===== src/rtl/dcm_drp_pkg.sv =====
// Shared types and constants for the DCM DRP retune master.
// Holds the DFS register layout, the legal CLKFX M/D ranges and the FSM state encoding.
package dcm_drp_pkg;

  typedef enum logic [3:0] {
    ST_IDLE,
    ST_HOLD,
    ST_WR,
    ST_WR_WAIT,
    ST_RD,
    ST_RD_WAIT,
    ST_RELEASE,
    ST_LOCK_WAIT,
    ST_FIN
  } state_t;

  localparam logic [6:0] DFS_ADDR_DEFAULT = 7'h50;

  localparam int DFS_MULT_MSB = 15;
  localparam int DFS_MULT_LSB = 8;
  localparam int DFS_DIV_MSB  = 7;
  localparam int DFS_DIV_LSB  = 0;

  localparam logic [7:0] MULT_MIN = 8'd2;
  localparam logic [7:0] MULT_MAX = 8'd33;
  localparam logic [7:0] DIV_MIN  = 8'd1;
  localparam logic [7:0] DIV_MAX  = 8'd32;

  function automatic logic md_legal(input logic [7:0] m, input logic [7:0] d);
    return (m >= MULT_MIN) && (m <= MULT_MAX) && (d >= DIV_MIN) && (d <= DIV_MAX);
  endfunction

  // The DFS register stores both ratios minus one.
  function automatic logic [15:0] dfs_word(input logic [7:0] m, input logic [7:0] d);
    logic [15:0] w;
    w = '0;
    w[DFS_MULT_MSB:DFS_MULT_LSB] = m - 8'd1;
    w[DFS_DIV_MSB:DFS_DIV_LSB]   = d - 8'd1;
    return w;
  endfunction

endpackage


===== src/rtl/dcm_drp_master.sv =====
// DRP initiator: holds the DCM in reset, writes/verifies the DFS M/D word, releases and waits for LOCKED.
// Latency RST_HOLD_CYCLES + 6 + two DRP round trips + lock time; REQ_READY only in IDLE, no queueing.
// Optional lock timeout under macro DCM_LOCK_TIMEOUT_EN (otherwise LOCK_WAIT waits forever).
module dcm_drp_master
  import dcm_drp_pkg::*;
#(
  parameter logic [6:0] DFS_ADDR        = DFS_ADDR_DEFAULT,
  parameter int         RST_HOLD_CYCLES = 8,
  parameter int         LOCK_TIMEOUT    = 1000000
) (
  input  logic        DCLK,
  input  logic        RST_N,
  input  logic        REQ_VALID,
  output logic        REQ_READY,
  input  logic [7:0]  REQ_MULT,
  input  logic [7:0]  REQ_DIV,
  output logic        DONE,
  output logic        ERR,
  output logic [6:0]  DADDR,
  output logic [15:0] DI,
  output logic        DEN,
  output logic        DWE,
  input  logic [15:0] DO,
  input  logic        DRDY,
  output logic        DCM_RST,
  input  logic        LOCKED
);

  if (RST_HOLD_CYCLES < 1 || LOCK_TIMEOUT < 1) begin : g_param_check
    $error("dcm_drp_master: RST_HOLD_CYCLES and LOCK_TIMEOUT must be >= 1");
  end

  // One down-counter covers the reset hold and, when enabled, the lock timeout.
`ifdef DCM_LOCK_TIMEOUT_EN
  localparam int CNT_MAX = (LOCK_TIMEOUT > RST_HOLD_CYCLES) ? LOCK_TIMEOUT : RST_HOLD_CYCLES;
`else
  localparam int CNT_MAX = RST_HOLD_CYCLES;
`endif
  localparam int CW = (CNT_MAX < 2) ? 1 : $clog2(CNT_MAX + 1);

  localparam logic [CW-1:0] HOLD_LOAD = CW'(RST_HOLD_CYCLES - 1);
`ifdef DCM_LOCK_TIMEOUT_EN
  localparam logic [CW-1:0] LOCK_LOAD = CW'(LOCK_TIMEOUT - 1);
`endif

  state_t        state;
  logic [CW-1:0] cnt;
  logic [15:0]   word_q;

  always_ff @(posedge DCLK or negedge RST_N) begin
    if (!RST_N) begin
      state     <= ST_IDLE;
      cnt       <= '0;
      word_q    <= '0;
      REQ_READY <= 1'b1;
      DONE      <= 1'b0;
      ERR       <= 1'b0;
      DADDR     <= '0;
      DI        <= '0;
      DEN       <= 1'b0;
      DWE       <= 1'b0;
      DCM_RST   <= 1'b0;
    end else begin
      DONE <= 1'b0;
      case (state)
        ST_IDLE: begin
          if (REQ_VALID && REQ_READY) begin
            ERR <= 1'b0;
            if (md_legal(REQ_MULT, REQ_DIV)) begin
              word_q    <= dfs_word(REQ_MULT, REQ_DIV);
              cnt       <= HOLD_LOAD;
              DCM_RST   <= 1'b1;
              REQ_READY <= 1'b0;
              state     <= ST_HOLD;
            end else begin
              // Rejected without touching the DRP or the DCM reset.
              DONE <= 1'b1;
              ERR  <= 1'b1;
            end
          end
        end

        ST_HOLD: begin
          if (cnt == '0) begin
            DEN   <= 1'b1;
            DWE   <= 1'b1;
            DADDR <= DFS_ADDR;
            DI    <= word_q;
            state <= ST_WR;
          end else begin
            cnt <= cnt - 1'b1;
          end
        end

        ST_WR: begin
          DEN   <= 1'b0;
          DWE   <= 1'b0;
          state <= ST_WR_WAIT;
        end

        ST_WR_WAIT: begin
          if (DRDY) begin
            DEN   <= 1'b1;
            state <= ST_RD;
          end
        end

        ST_RD: begin
          DEN   <= 1'b0;
          state <= ST_RD_WAIT;
        end

        // A bad readback is flagged but the DCM is still released.
        ST_RD_WAIT: begin
          if (DRDY) begin
            if (DO != DI) ERR <= 1'b1;
            state <= ST_RELEASE;
          end
        end

        ST_RELEASE: begin
          DCM_RST <= 1'b0;
`ifdef DCM_LOCK_TIMEOUT_EN
          cnt     <= LOCK_LOAD;
`endif
          state   <= ST_LOCK_WAIT;
        end

        ST_LOCK_WAIT: begin
          if (LOCKED) begin
            DONE  <= 1'b1;
            state <= ST_FIN;
          end
`ifdef DCM_LOCK_TIMEOUT_EN
          else if (cnt == '0) begin
            DONE  <= 1'b1;
            ERR   <= 1'b1;
            state <= ST_FIN;
          end else begin
            cnt <= cnt - 1'b1;
          end
`endif
        end

        ST_FIN: begin
          REQ_READY <= 1'b1;
          state     <= ST_IDLE;
        end

        default: begin
          DEN       <= 1'b0;
          DWE       <= 1'b0;
          REQ_READY <= 1'b1;
          state     <= ST_IDLE;
        end
      endcase
    end
  end

endmodule

===== config.mk =====
export PLATFORM = ihp-sg13g2
export DESIGN_NAME = dcm_drp_master
export DESIGN_NICKNAME = d
export VERILOG_FILES = /design/src/rtl/dcm_drp_pkg.sv /design/src/rtl/dcm_drp_master.sv
export SDC_FILE = /design/constraint.sdc
export NUM_CORES = 1
export LEC_CHECK = 0
export ABC_AREA = 1
export BUFFER_PORTS_ARGS = -buffer_cell sg13g2_buf_2
export CAP_MARGIN = 20
export CORE_MARGIN = 24
export CORE_UTILIZATION = 45
export DETAILED_ROUTE_END_ITERATION = 8
export PLACE_DENSITY_LB_ADDON = 0.15
export SKIP_CTS_REPAIR_TIMING = 1
export SYNTH_ARGS = -nofsm -noshare
export SYNTH_HDL_FRONTEND = slang
export SYNTH_SLANG_ARGS = --single-unit

===== constraint.sdc =====
create_clock -name DCLK -period 2.85 [get_ports DCLK]
set_input_delay 0.285 -clock DCLK [delete_from_list [all_inputs] [get_ports DCLK]]
set_output_delay 0.285 -clock DCLK [all_outputs]
set_load 0.05 [all_outputs]

==> metrics.csv, run 1 <==
stage;metric;value;unit
status;status;complete, no violations;
pwr;PwrDens;410;nW/um^2
logic_synthesis;Mapped Cells;272;
logic_synthesis;Unique masters post-synth;27;
final_layout;nets;387;
timing;setup TNS;0;ns
worst_setup_path;crit path capture type;flip-flop;
worst_setup_path;kind of critical path;reg -> reg;
pwr;leakage power;0.285;uW
placement;gpl congestion;0.555;
worst_setup_path;FF-to-FF setup slack;1.33;ns
die;Die Wd;147;um
worst_setup_path;CP Launch Type;flip-flop;
timing;worst slew pin tran;0.291;ns
logic_synthesis;mapped cell area;4380;um^2
logic_synthesis;syn_area_per_cell;16.1;um^2
clock_tree;Reg clk slew, reported paths;0.05;ns
clock_tree;CTS tree;done;
final_layout;most frequent cells in the layout;buf_2 (60), dfrbpq_1 (47), nand2_1 (34), inv_1 (31), nor2_1 (31);
clock_tree;CTS max path bufs;2;
grt;number of antenna violations at the first check in global routing;0;
clock_tree;clock sink count;47;
grt;Tot GR Track Use;5.15;%
clock_tree;Root Buffer;buf_4;
placement;PortBufs;60;
timing;RSZ-0062 raised after global routing;false;
flow_run;Max Cap Viol;0;
placement;dpl hpwl;6470;um
worst_hold_path;Hold Crit Class;in -> reg;
grt;GR Util Metal2;11.1;%
routing;Metal2 wire length;3630;um
timing;Max Fclk;0.659;GHz
grt;GR peak layer;Metal2;
routing;Routed WL;7760;um
worst_setup_path;CP bufs+invs;3;
worst_setup_path;Reg2Reg Launch Point;state[3];
timing;Rel. slew slack;88.4;%
timing;clock skew;0.00324;ns
worst_setup_path;CP max FO;8;
routing;Final ANT Viol Nets;0;
die;tapcell count;0;
pwr;maximum vdd drop;3.53;mV
logic_synthesis;sequential-to-total area share from yosys stat;52.6;%
timing;worst setup margin;1.33;ns
final_layout;Final Cell Area;5070;um^2
routing;WL/cell;22.2;um
timing;max-slew violations;0;
routing;DR vias/cell;5.34;
timing;Tmin final;1.52;ns
clock_tree;htree depth;3;
die;Initial Util;47.1;%
worst_setup_path;CP Cell Sequence;nor2_1, nand2_1, nor2_2, inv_1, nor2_1, buf_1, buf_1, nand2_1, o21ai_1;
logic_synthesis;Synth Warn #;1;
logic_synthesis;#FFs+latches synth;47;
routing;First DRT Iteration DRCs;88;
timing;max-fanout violation count;0;
routing;DRT Pass-1 Iters;4;
worst_hold_path;hold_sp;REQ_DIV[0];
worst_setup_path;Worst EP arrival;1.62;ns
final_layout;Layout area overhead;15.8;%
timing;final-report hold violation count;0;
die;die area;21500;um^2
die;Core Box Area;9300;um^2
grt;GR Metal3 Demand/Resource;9.60;%
routing;residual DRC count;0;
final_layout;proportion of layout cells with a drive suffix above 1;26.1;%
grt;first-pass GRT wire length;12300;um
timing;Final setup viols;0;
worst_setup_path;Critical-path top delay cell;buf_1;
placement;DP Area;4940;um^2
final_layout;most common library cell in the layout ignoring fill and taps;buf_2;
placement;dpl ws;1.27;ns
grt;total global routing overflow;0;
clock_tree;Worst-Skew Late Latency;0.23;ns
grt;vias in the first global route;2024;
worst_setup_path;CP top delay family;simple AND/OR/NAND/NOR gates;
routing;Metal4 routed WL;28;um
routing;DR vias;1862;
grt;largest net degree at the start of global routing;9;
die;io pins;66;
worst_setup_path;CP peak stage delay;0.26;ns
clock_tree;TritonCTS Buffers;9;
timing;final period utilization;53.3;%
die;die height;147;um
routing;Metal3 WL;4100;um
grt;grt Metal4 use;0;%
worst_setup_path;WP data required;2.95;ns
final_layout;antenna diode count;0;
pwr;Design Power;2080;uW
die;# rows;25;
worst_setup_path;Worst Setup SP;state[3];
logic make-up after synthesis:
| kind of cell | count (synthesis) | synth area share (%) |
|---|---|---|
| AOI/OAI and AO/OA | 36 | 7.91 |
| xor gates and xnor gates | 18 | 5.97 |
| buffers and inverters | 43 | 7.08 |
| DFF | 47 | 52.6 |
| muxes | 7 | 2.90 |
| other | 1 | 0.166 |
| and+or+nand+nor | 120 | 23.4 |
layout make-up:
cell class,instances,area [um^2]
flip-flops and latches,47,2300
clock buffers,9,131
fillers,551,4230
inverters,32,192
tie cells,5,36.3
multi-input cells,181,1760
repair buffers,74,646
clock inverters,1,5.44
power breakdown:
group	switching, uW	total, uW	internal (uW)
Sequential	80.6	1200	1120
Clock	137	254	117
Combinational	407	627	220
routing by layer:
layer | vias to the layer above | part of all wire, %
Metal2 | 805 | 47
Metal4 | 0 | 0.36
Metal5 | - | 0
Metal3 | 12 | 53
Metal1 | 1045 | -
per-stage QoR:
stage	hold WS (ns)	std cells	util [%]
4_1_cts	0.209	349	54.6
6_report	0.217	349	54.6
2_1_floorplan	0.254	276	-
5_1_grt	0.194	349	54.6
3_5_place_dp	0.269	339	53.1
3_3_place_gp	0.268	339	53.1
flip-flops by register name, indices dropped and copies added (netlist names):
signal     count
DI            16
word_q        16
cnt            4
state          4
DADDR          1
DCM_RST        1
DEN            1
DONE           1
DWE            1
ERR            1
REQ_READY      1
cell usage after synthesis:
cell / n / area [um^2]
dfrbpq_1: 47 / 2300
nand2_1: 34 / 247
nor2_1: 31 / 225
inv_1: 30 / 163
o21ai_1: 18 / 163
nand2_2: 14 / 152
xnor2_1: 13 / 189
nand3_1: 11 / 99.8
a21oi_1: 10 / 90.7
mux2_1: 7 / 127
buf_1: 6 / 43.5
nor2_2: 6 / 65.3
a22oi_1: 5 / 54.2
nand2b_1: 5 / 45.4
nor2b_1: 5 / 45.4
nor3_1: 5 / 45.4
xor2_1: 5 / 72.6
nand4_1: 4 / 43.5
a21o_1: 3 / 38.1
buf_2: 3 / 27.2
nand3b_1: 3 / 38.1
buf_8: 2 / 47.2
and2_1: 1 / 9.07
inv_4: 1 / 10.9
inv_8: 1 / 18.1
or2_1: 1 / 9.07
tielo: 1 / 7.26
final timing paths:
kind                             end  cells past startpoint
max                            DI[9]                      9
min                        word_q[0]                      2
max reg2reg                    DI[9]                      9
min reg2reg                word_q[7]                      2
max in group asynchronous  word_q[7]                      4
min in group asynchronous     cnt[0]                      1
No activity file was read; power rests on OpenSTA's default activity.
==> run 2, diff against run 1 <==
==> constraint.sdc (replaced) <==
create_clock -name DCLK -period 1.5 [get_ports DCLK]
set_input_delay 0.15 -clock DCLK [delete_from_list [all_inputs] [get_ports DCLK]]
set_output_delay 0.15 -clock DCLK [all_outputs]
set_load 0.05 [all_outputs]
==> run 2 against run 1 <==
Clock skew is 0.0011 ns higher. Via count is 0.11% higher. Maximum frequency is 20% higher. Sequential cell count unchanged. First-iteration DRC count decreased by 10%. Critical endpoint is now word_q[11]. Largest cell class unchanged. Largest power group unchanged. Highest routed layer unchanged.
==> metrics.csv, run 2 (same netlist as run 1, synthesis figures left out) <==
stage;metric;value;unit
worst_hold_path;hold path endpoint;word_q[0];
pwr;PwrDens;774;nW/um^2
timing;worst slew pin tran;0.253;ns
clock_tree;Worst-Skew Late Latency;0.23;ns
timing;Final setup viols;0;
die;die area;21500;um^2
final_layout;nets;389;
placement;dpl hpwl;6510;um
placement;PortBufs;60;
worst_setup_path;Levels on crit path;8;
grt;total global routing overflow;0;
clock_tree;Root Buffer;buf_4;
worst_setup_path;WP data required;1.60;ns
routing;WL/cell;22.2;um
clock_tree;CTS tree;done;
clock_tree;htree depth;3;
routing;First DRT Iteration DRCs;79;
worst_hold_path;hold_sp;REQ_DIV[0];
timing;clock skew;0.00434;ns
timing;final period utilization;84.1;%
worst_setup_path;reg2reg end;word_q[11];
timing;Rel. slew slack;89.9;%
final_layout;Layout area overhead;16.3;%
timing;Tmin final;1.26;ns
clock_tree;TritonCTS Buffers;9;
pwr;maximum vdd drop;14.1;mV
final_layout;Largest regs;DI (16), word_q (16);
routing;residual DRC count;0;
clock_tree;clock sink count;47;
worst_setup_path;kind of critical path;reg -> reg;
worst_setup_path;CP max FO;8;
die;# rows;25;
timing;RSZ-0062 raised after global routing;false;
die;tapcell count;0;
worst_setup_path;Worst EP arrival;1.36;ns
placement;DP Cell Count;341;
final_layout;most common library cell in the layout ignoring fill and taps;buf_2;
die;io pins;66;
die;Core Box Area;9300;um^2
final_layout;proportion of layout cells with a drive suffix above 1;26.8;%
timing;max-slew violations;0;
grt;first-pass GRT wire length;11900;um
grt;largest net degree at the start of global routing;9;
worst_setup_path;CP bufs+invs;2;
routing;DR vias/cell;5.31;
grt;number of antenna violations at the first check in global routing;0;
worst_setup_path;CP top delay family;simple AND/OR/NAND/NOR gates;
die;Die Wd;147;um
worst_setup_path;Critical-path top delay cell;dfrbpq_1;
worst_setup_path;Reg2Reg Launch Point;state[1];
worst_hold_path;Hold Crit Class;in -> reg;
die;die height;147;um
placement;gpl congestion;0.547;
flow_run;Max Cap Viol;0;
worst_setup_path;CP peak stage delay;0.25;ns
routing;Routed WL;7790;um
routing;DR vias;1864;
worst_setup_path;FF-to-FF setup slack;0.24;ns
worst_setup_path;CP Cell Sequence;nor2_1, inv_1, nor2_1, nand2_2, nor2_2, buf_1, o21ai_1, o21ai_1;
timing;max-fanout violation count;0;
worst_setup_path;crit path capture type;flip-flop;
routing;Final ANT Viol Nets;0;
worst_setup_path;cells on worst reg2reg path;8;
clock_tree;CTS max path bufs;2;
worst_hold_path;Hold Path Cell Cnt;2;
grt;vias in the first global route;1914;
final_layout;most frequent cells in the layout;buf_2 (63), dfrbpq_1 (47), nand2_1 (34), inv_1 (31), nor2_1 (31);
pwr;leakage power;0.286;uW
final_layout;antenna diode count;0;
worst_setup_path;CP Launch Type;flip-flop;
timing;setup TNS;0;ns
timing;Max Fclk;0.792;GHz
routing;DRT Pass-1 Iters;4;
grt;Tot GR Track Use;5.03;%
final_layout;FILL cells;531;
timing;final-report hold violation count;0;
clock_tree;Reg clk slew, reported paths;0.05;ns
die;Initial Util;47.1;%
status;status;complete, no violations;
final_layout;Non-Filler Instances;351;
-- run 2: per-stage QoR --
stage,utilization (%),hold WS [ns],area (um^2),power (uW),setup WS (ns)
6_report,54.8,0.0870,5090,3940,0.238
5_1_grt,54.8,0.0680,5090,4160,0.0654
4_1_cts,54.8,0.0770,5090,3980,0.237
3_5_place_dp,53.3,0.267,4960,3500,0.195
3_3_place_gp,53.3,0.267,4960,3490,0.237
2_1_floorplan,-,0.231,4410,3150,0.417
-- run 2: layer usage --
layer | track usage [%] | wire, um | share of wire, %
Metal5 | 0 | 0 | 0
Metal4 | 0 | 34 | 0.44
Metal3 | 9.39 | 4130 | 53
Metal2 | 10.8 | 3620 | 46
-- run 2: worst register-to-register path: stages, from the launching register on --
cell and delay, ns:
dfrbpq_1 0.25, nor2_1 0.10, inv_1 0.08, nor2_1 0.17, nand2_2 0.11, nor2_2 0.10
buf_1 0.19, o21ai_1 0.09, o21ai_1 0.05
-- run 2: report_power, final --
group	total (uW)	internal [uW]	switching [uW]
clock	474	222	252
sequential	2270	2120	147
combinational	1200	425	773
-- run 2: layout make-up --
| type | instances | area, um^2 | share of cell area, % |
|---|---|---|---|
| flip-flops and latches | 47 | 2300 | 45.2 |
| multi-input cells | 181 | 1760 | 34.6 |
| repair buffers | 76 | 666 | 13.1 |
| inverters | 32 | 192 | 3.78 |
| clock buffers | 9 | 131 | 2.57 |
| tie cells | 5 | 36.3 | 0.713 |
| clock inverters | 1 | 5.44 | 0.107 |
-- run 2: worst max path at each step --
stage / startpoint / to / slack [ns]
4_1_cts: cnt[0] / DI[10] / 0.24
3_5_place_dp: REQ_DIV[0] / word_q[11] / 0.20
5_1_grt: cnt[1] / DI[10] / 0.07
6_report: state[1] / word_q[11] / 0.24
2_1_floorplan: REQ_DIV[1] / word_q[4] / 0.42
3_3_place_gp: REQ_DIV[1] / word_q[11] / 0.24
==> run 3, diff against run 2 <==
==> constraint.sdc (replaced) <==
create_clock -name DCLK -period 1.1 [get_ports DCLK]
set_input_delay 0.11 -clock DCLK [delete_from_list [all_inputs] [get_ports DCLK]]
set_output_delay 0.11 -clock DCLK [all_outputs]
set_load 0.05 [all_outputs]
==> run 3 against run 2 <==
Sequential cell count is the same. Total power is 41% higher. Global-route usage is 0.23 points higher. Sequential power up 37%. Critical path type unchanged. Largest power group unchanged. Highest routed layer unchanged.
==> metrics.csv, run 3 (same netlist as run 1, synthesis figures left out) <==
stage;metric;value;unit
status;status;complete, no violations;
timing;setup TNS;0;ns
timing;final period utilization;92.5;%
clock_tree;Root Buffer;buf_4;
placement;dpl hpwl;6780;um
timing;RSZ-0062 raised after global routing;true;
placement;PortBufs;60;
die;tapcell count;0;
routing;Routed WL;8080;um
grt;number of antenna violations at the first check in global routing;0;
worst_setup_path;CP top delay family;buffers and inverters;
worst_hold_path;Hold Crit Class;in -> reg;
worst_setup_path;reg2reg end;DI[6];
grt;total global routing overflow;0;
final_layout;Largest regs;DI (16), word_q (16);
final_layout;nets;416;
routing;DR vias/cell;5.13;
worst_setup_path;kind of critical path;reg -> reg;
routing;First DRT Iteration DRCs;102;
clock_tree;Worst-Skew Late Latency;0.23;ns
placement;dpl ws;-0.0110;ns
clock_tree;Reg clk slew, reported paths;0.05;ns
die;Core Box Area;9300;um^2
worst_setup_path;Levels on crit path;10;
timing;worst setup margin;0.0825;ns
worst_setup_path;CP bufs+invs;4;
pwr;leakage power;0.268;uW
worst_setup_path;Worst EP arrival;1.12;ns
timing;max-fanout violation count;0;
clock_tree;TritonCTS Buffers;9;
timing;worst slew pin tran;0.226;ns
clock_tree;CTS max path bufs;2;
timing;Max Fclk;0.983;GHz
routing;DR vias;1939;
pwr;net switching power;1660;uW
timing;clock skew;0.00454;ns
worst_setup_path;cells on worst reg2reg path;10;
final_layout;Layout area overhead;23.2;%
worst_setup_path;Critical-path top delay cell;dfrbpq_2;
die;Initial Util;47.1;%
timing;final-report hold violation count;0;
worst_setup_path;CP peak stage delay;0.20;ns
timing;Final setup viols;0;
pwr;maximum vdd drop;16.3;mV
worst_setup_path;CP max FO;8;
worst_setup_path;WP data required;1.20;ns
timing;Tmin final;1.02;ns
worst_setup_path;crit path capture type;flip-flop;
die;io pins;66;
pwr;Internal;3900;uW
worst_setup_path;FF-to-FF setup slack;0.08;ns
pwr;Comb power frac;32.4;%
clock_tree;clock sink count;47;
pwr;sequential cell fraction of total power;55.8;%
routing;residual DRC count;0;
worst_setup_path;Worst Setup SP;state[2];
grt;vias in the first global route;2102;
flow_run;Max Cap Viol;0;
placement;gpl congestion;0.549;
die;# rows;25;
routing;Final ANT Viol Nets;0;
timing;Hold WS;0.0463;ns
pwr;Switching Share;29.8;%
grt;Tot GR Track Use;5.26;%
die;Die Wd;147;um
worst_setup_path;Reg2Reg Launch Point;state[2];
worst_setup_path;CP Cell Sequence;nor2_2, nand2_2, nor2_2, inv_1, nor2_1, buf_4, buf_2, buf_8, nor2_1, a21oi_1;
clock_tree;htree depth;3;
final_layout;most common library cell in the layout ignoring fill and taps;buf_2;
clock_tree;CTS tree;done;
final_layout;proportion of layout cells with a drive suffix above 1;30.2;%
routing;DRT Pass-1 Iters;4;
die;die area;21500;um^2
worst_hold_path;hold_sp;REQ_MULT[0];
worst_setup_path;crit path to;DI[6];
timing;max-slew violations;0;
die;die height;147;um
grt;largest net degree at the start of global routing;9;
pwr;PwrDens;1030;nW/um^2
worst_setup_path;CP Launch Type;flip-flop;
routing;WL/cell;21.4;um
timing;Rel. slew slack;91.0;%
pwr;Clock power frac;11.8;%
final_layout;antenna diode count;0;
final_layout;most frequent cells in the layout;buf_2 (68), dfrbpq_1 (43), nand2_1 (32), inv_1 (31), buf_1 (29);
grt;first-pass GRT wire length;12600;um
run 3: stage by stage:
| step | total power, uW | cell area (um^2) | utilization [%] | cells |
|---|---|---|---|---|
| detailed placement | 4900 | 5200 | 55.9 | 365 |
| CTS | 5550 | 5330 | 57.3 | 375 |
| finish | 5560 | 5390 | 58.0 | 378 |
| global placement | 4870 | 5200 | 55.9 | 365 |
| global route | 5880 | 5390 | 58.0 | 378 |
| floorplan | 4290 | 4410 | - | 276 |
run 3: worst reg2reg max path: cells and delay by family (launching register included):
kind / cells / stage delay (ns)
AO/OA/AOI/OAI: 1 / 0.07
buffers and inverters: 4 / 0.34
flip-flops: 1 / 0.20
AND/OR/NAND/NOR: 5 / 0.29
run 3: worst min-delay path by stage:
| stage | end | cells past startpoint | slack [ns] |
|---|---|---|---|
| finish | word_q[8] | 2 | 0.05 |
| global route | word_q[8] | 2 | 0.04 |
| CTS | word_q[8] | 2 | 0.04 |
| detailed placement | word_q[14] | 2 | 0.27 |
| global placement | word_q[15] | 2 | 0.27 |
| floorplan | word_q[0] | 1 | 0.19 |
run 3: cell type report:
class	instances	area (um^2)
clock inverter	1	5.44
clock buffer	9	131
timing repair buffer	103	942
inverter	32	192
tie	5	36.3
sequential	47	2310
fill	528	3900
multi-input combinational	181	1780
run 3: metal layers:
metal	GRT usage [%]	wire length [um]	part of all wire [%]	vias to the layer above
Metal1	-	-	-	1114
Metal2	11.3	3880	48	819
Metal3	9.87	4170	52	6
Metal4	0	26	0.32	0
Metal5	0	0	0	-
run 3: power groups by stage:
stage	Combinational, uW	Clock, uW	Sequential (uW)
floorplan	848	0	3450
global placement	1760	0	3120
detailed placement	1770	0	3120
CTS	1780	676	3090
global route	1990	751	3140
finish	1800	656	3100
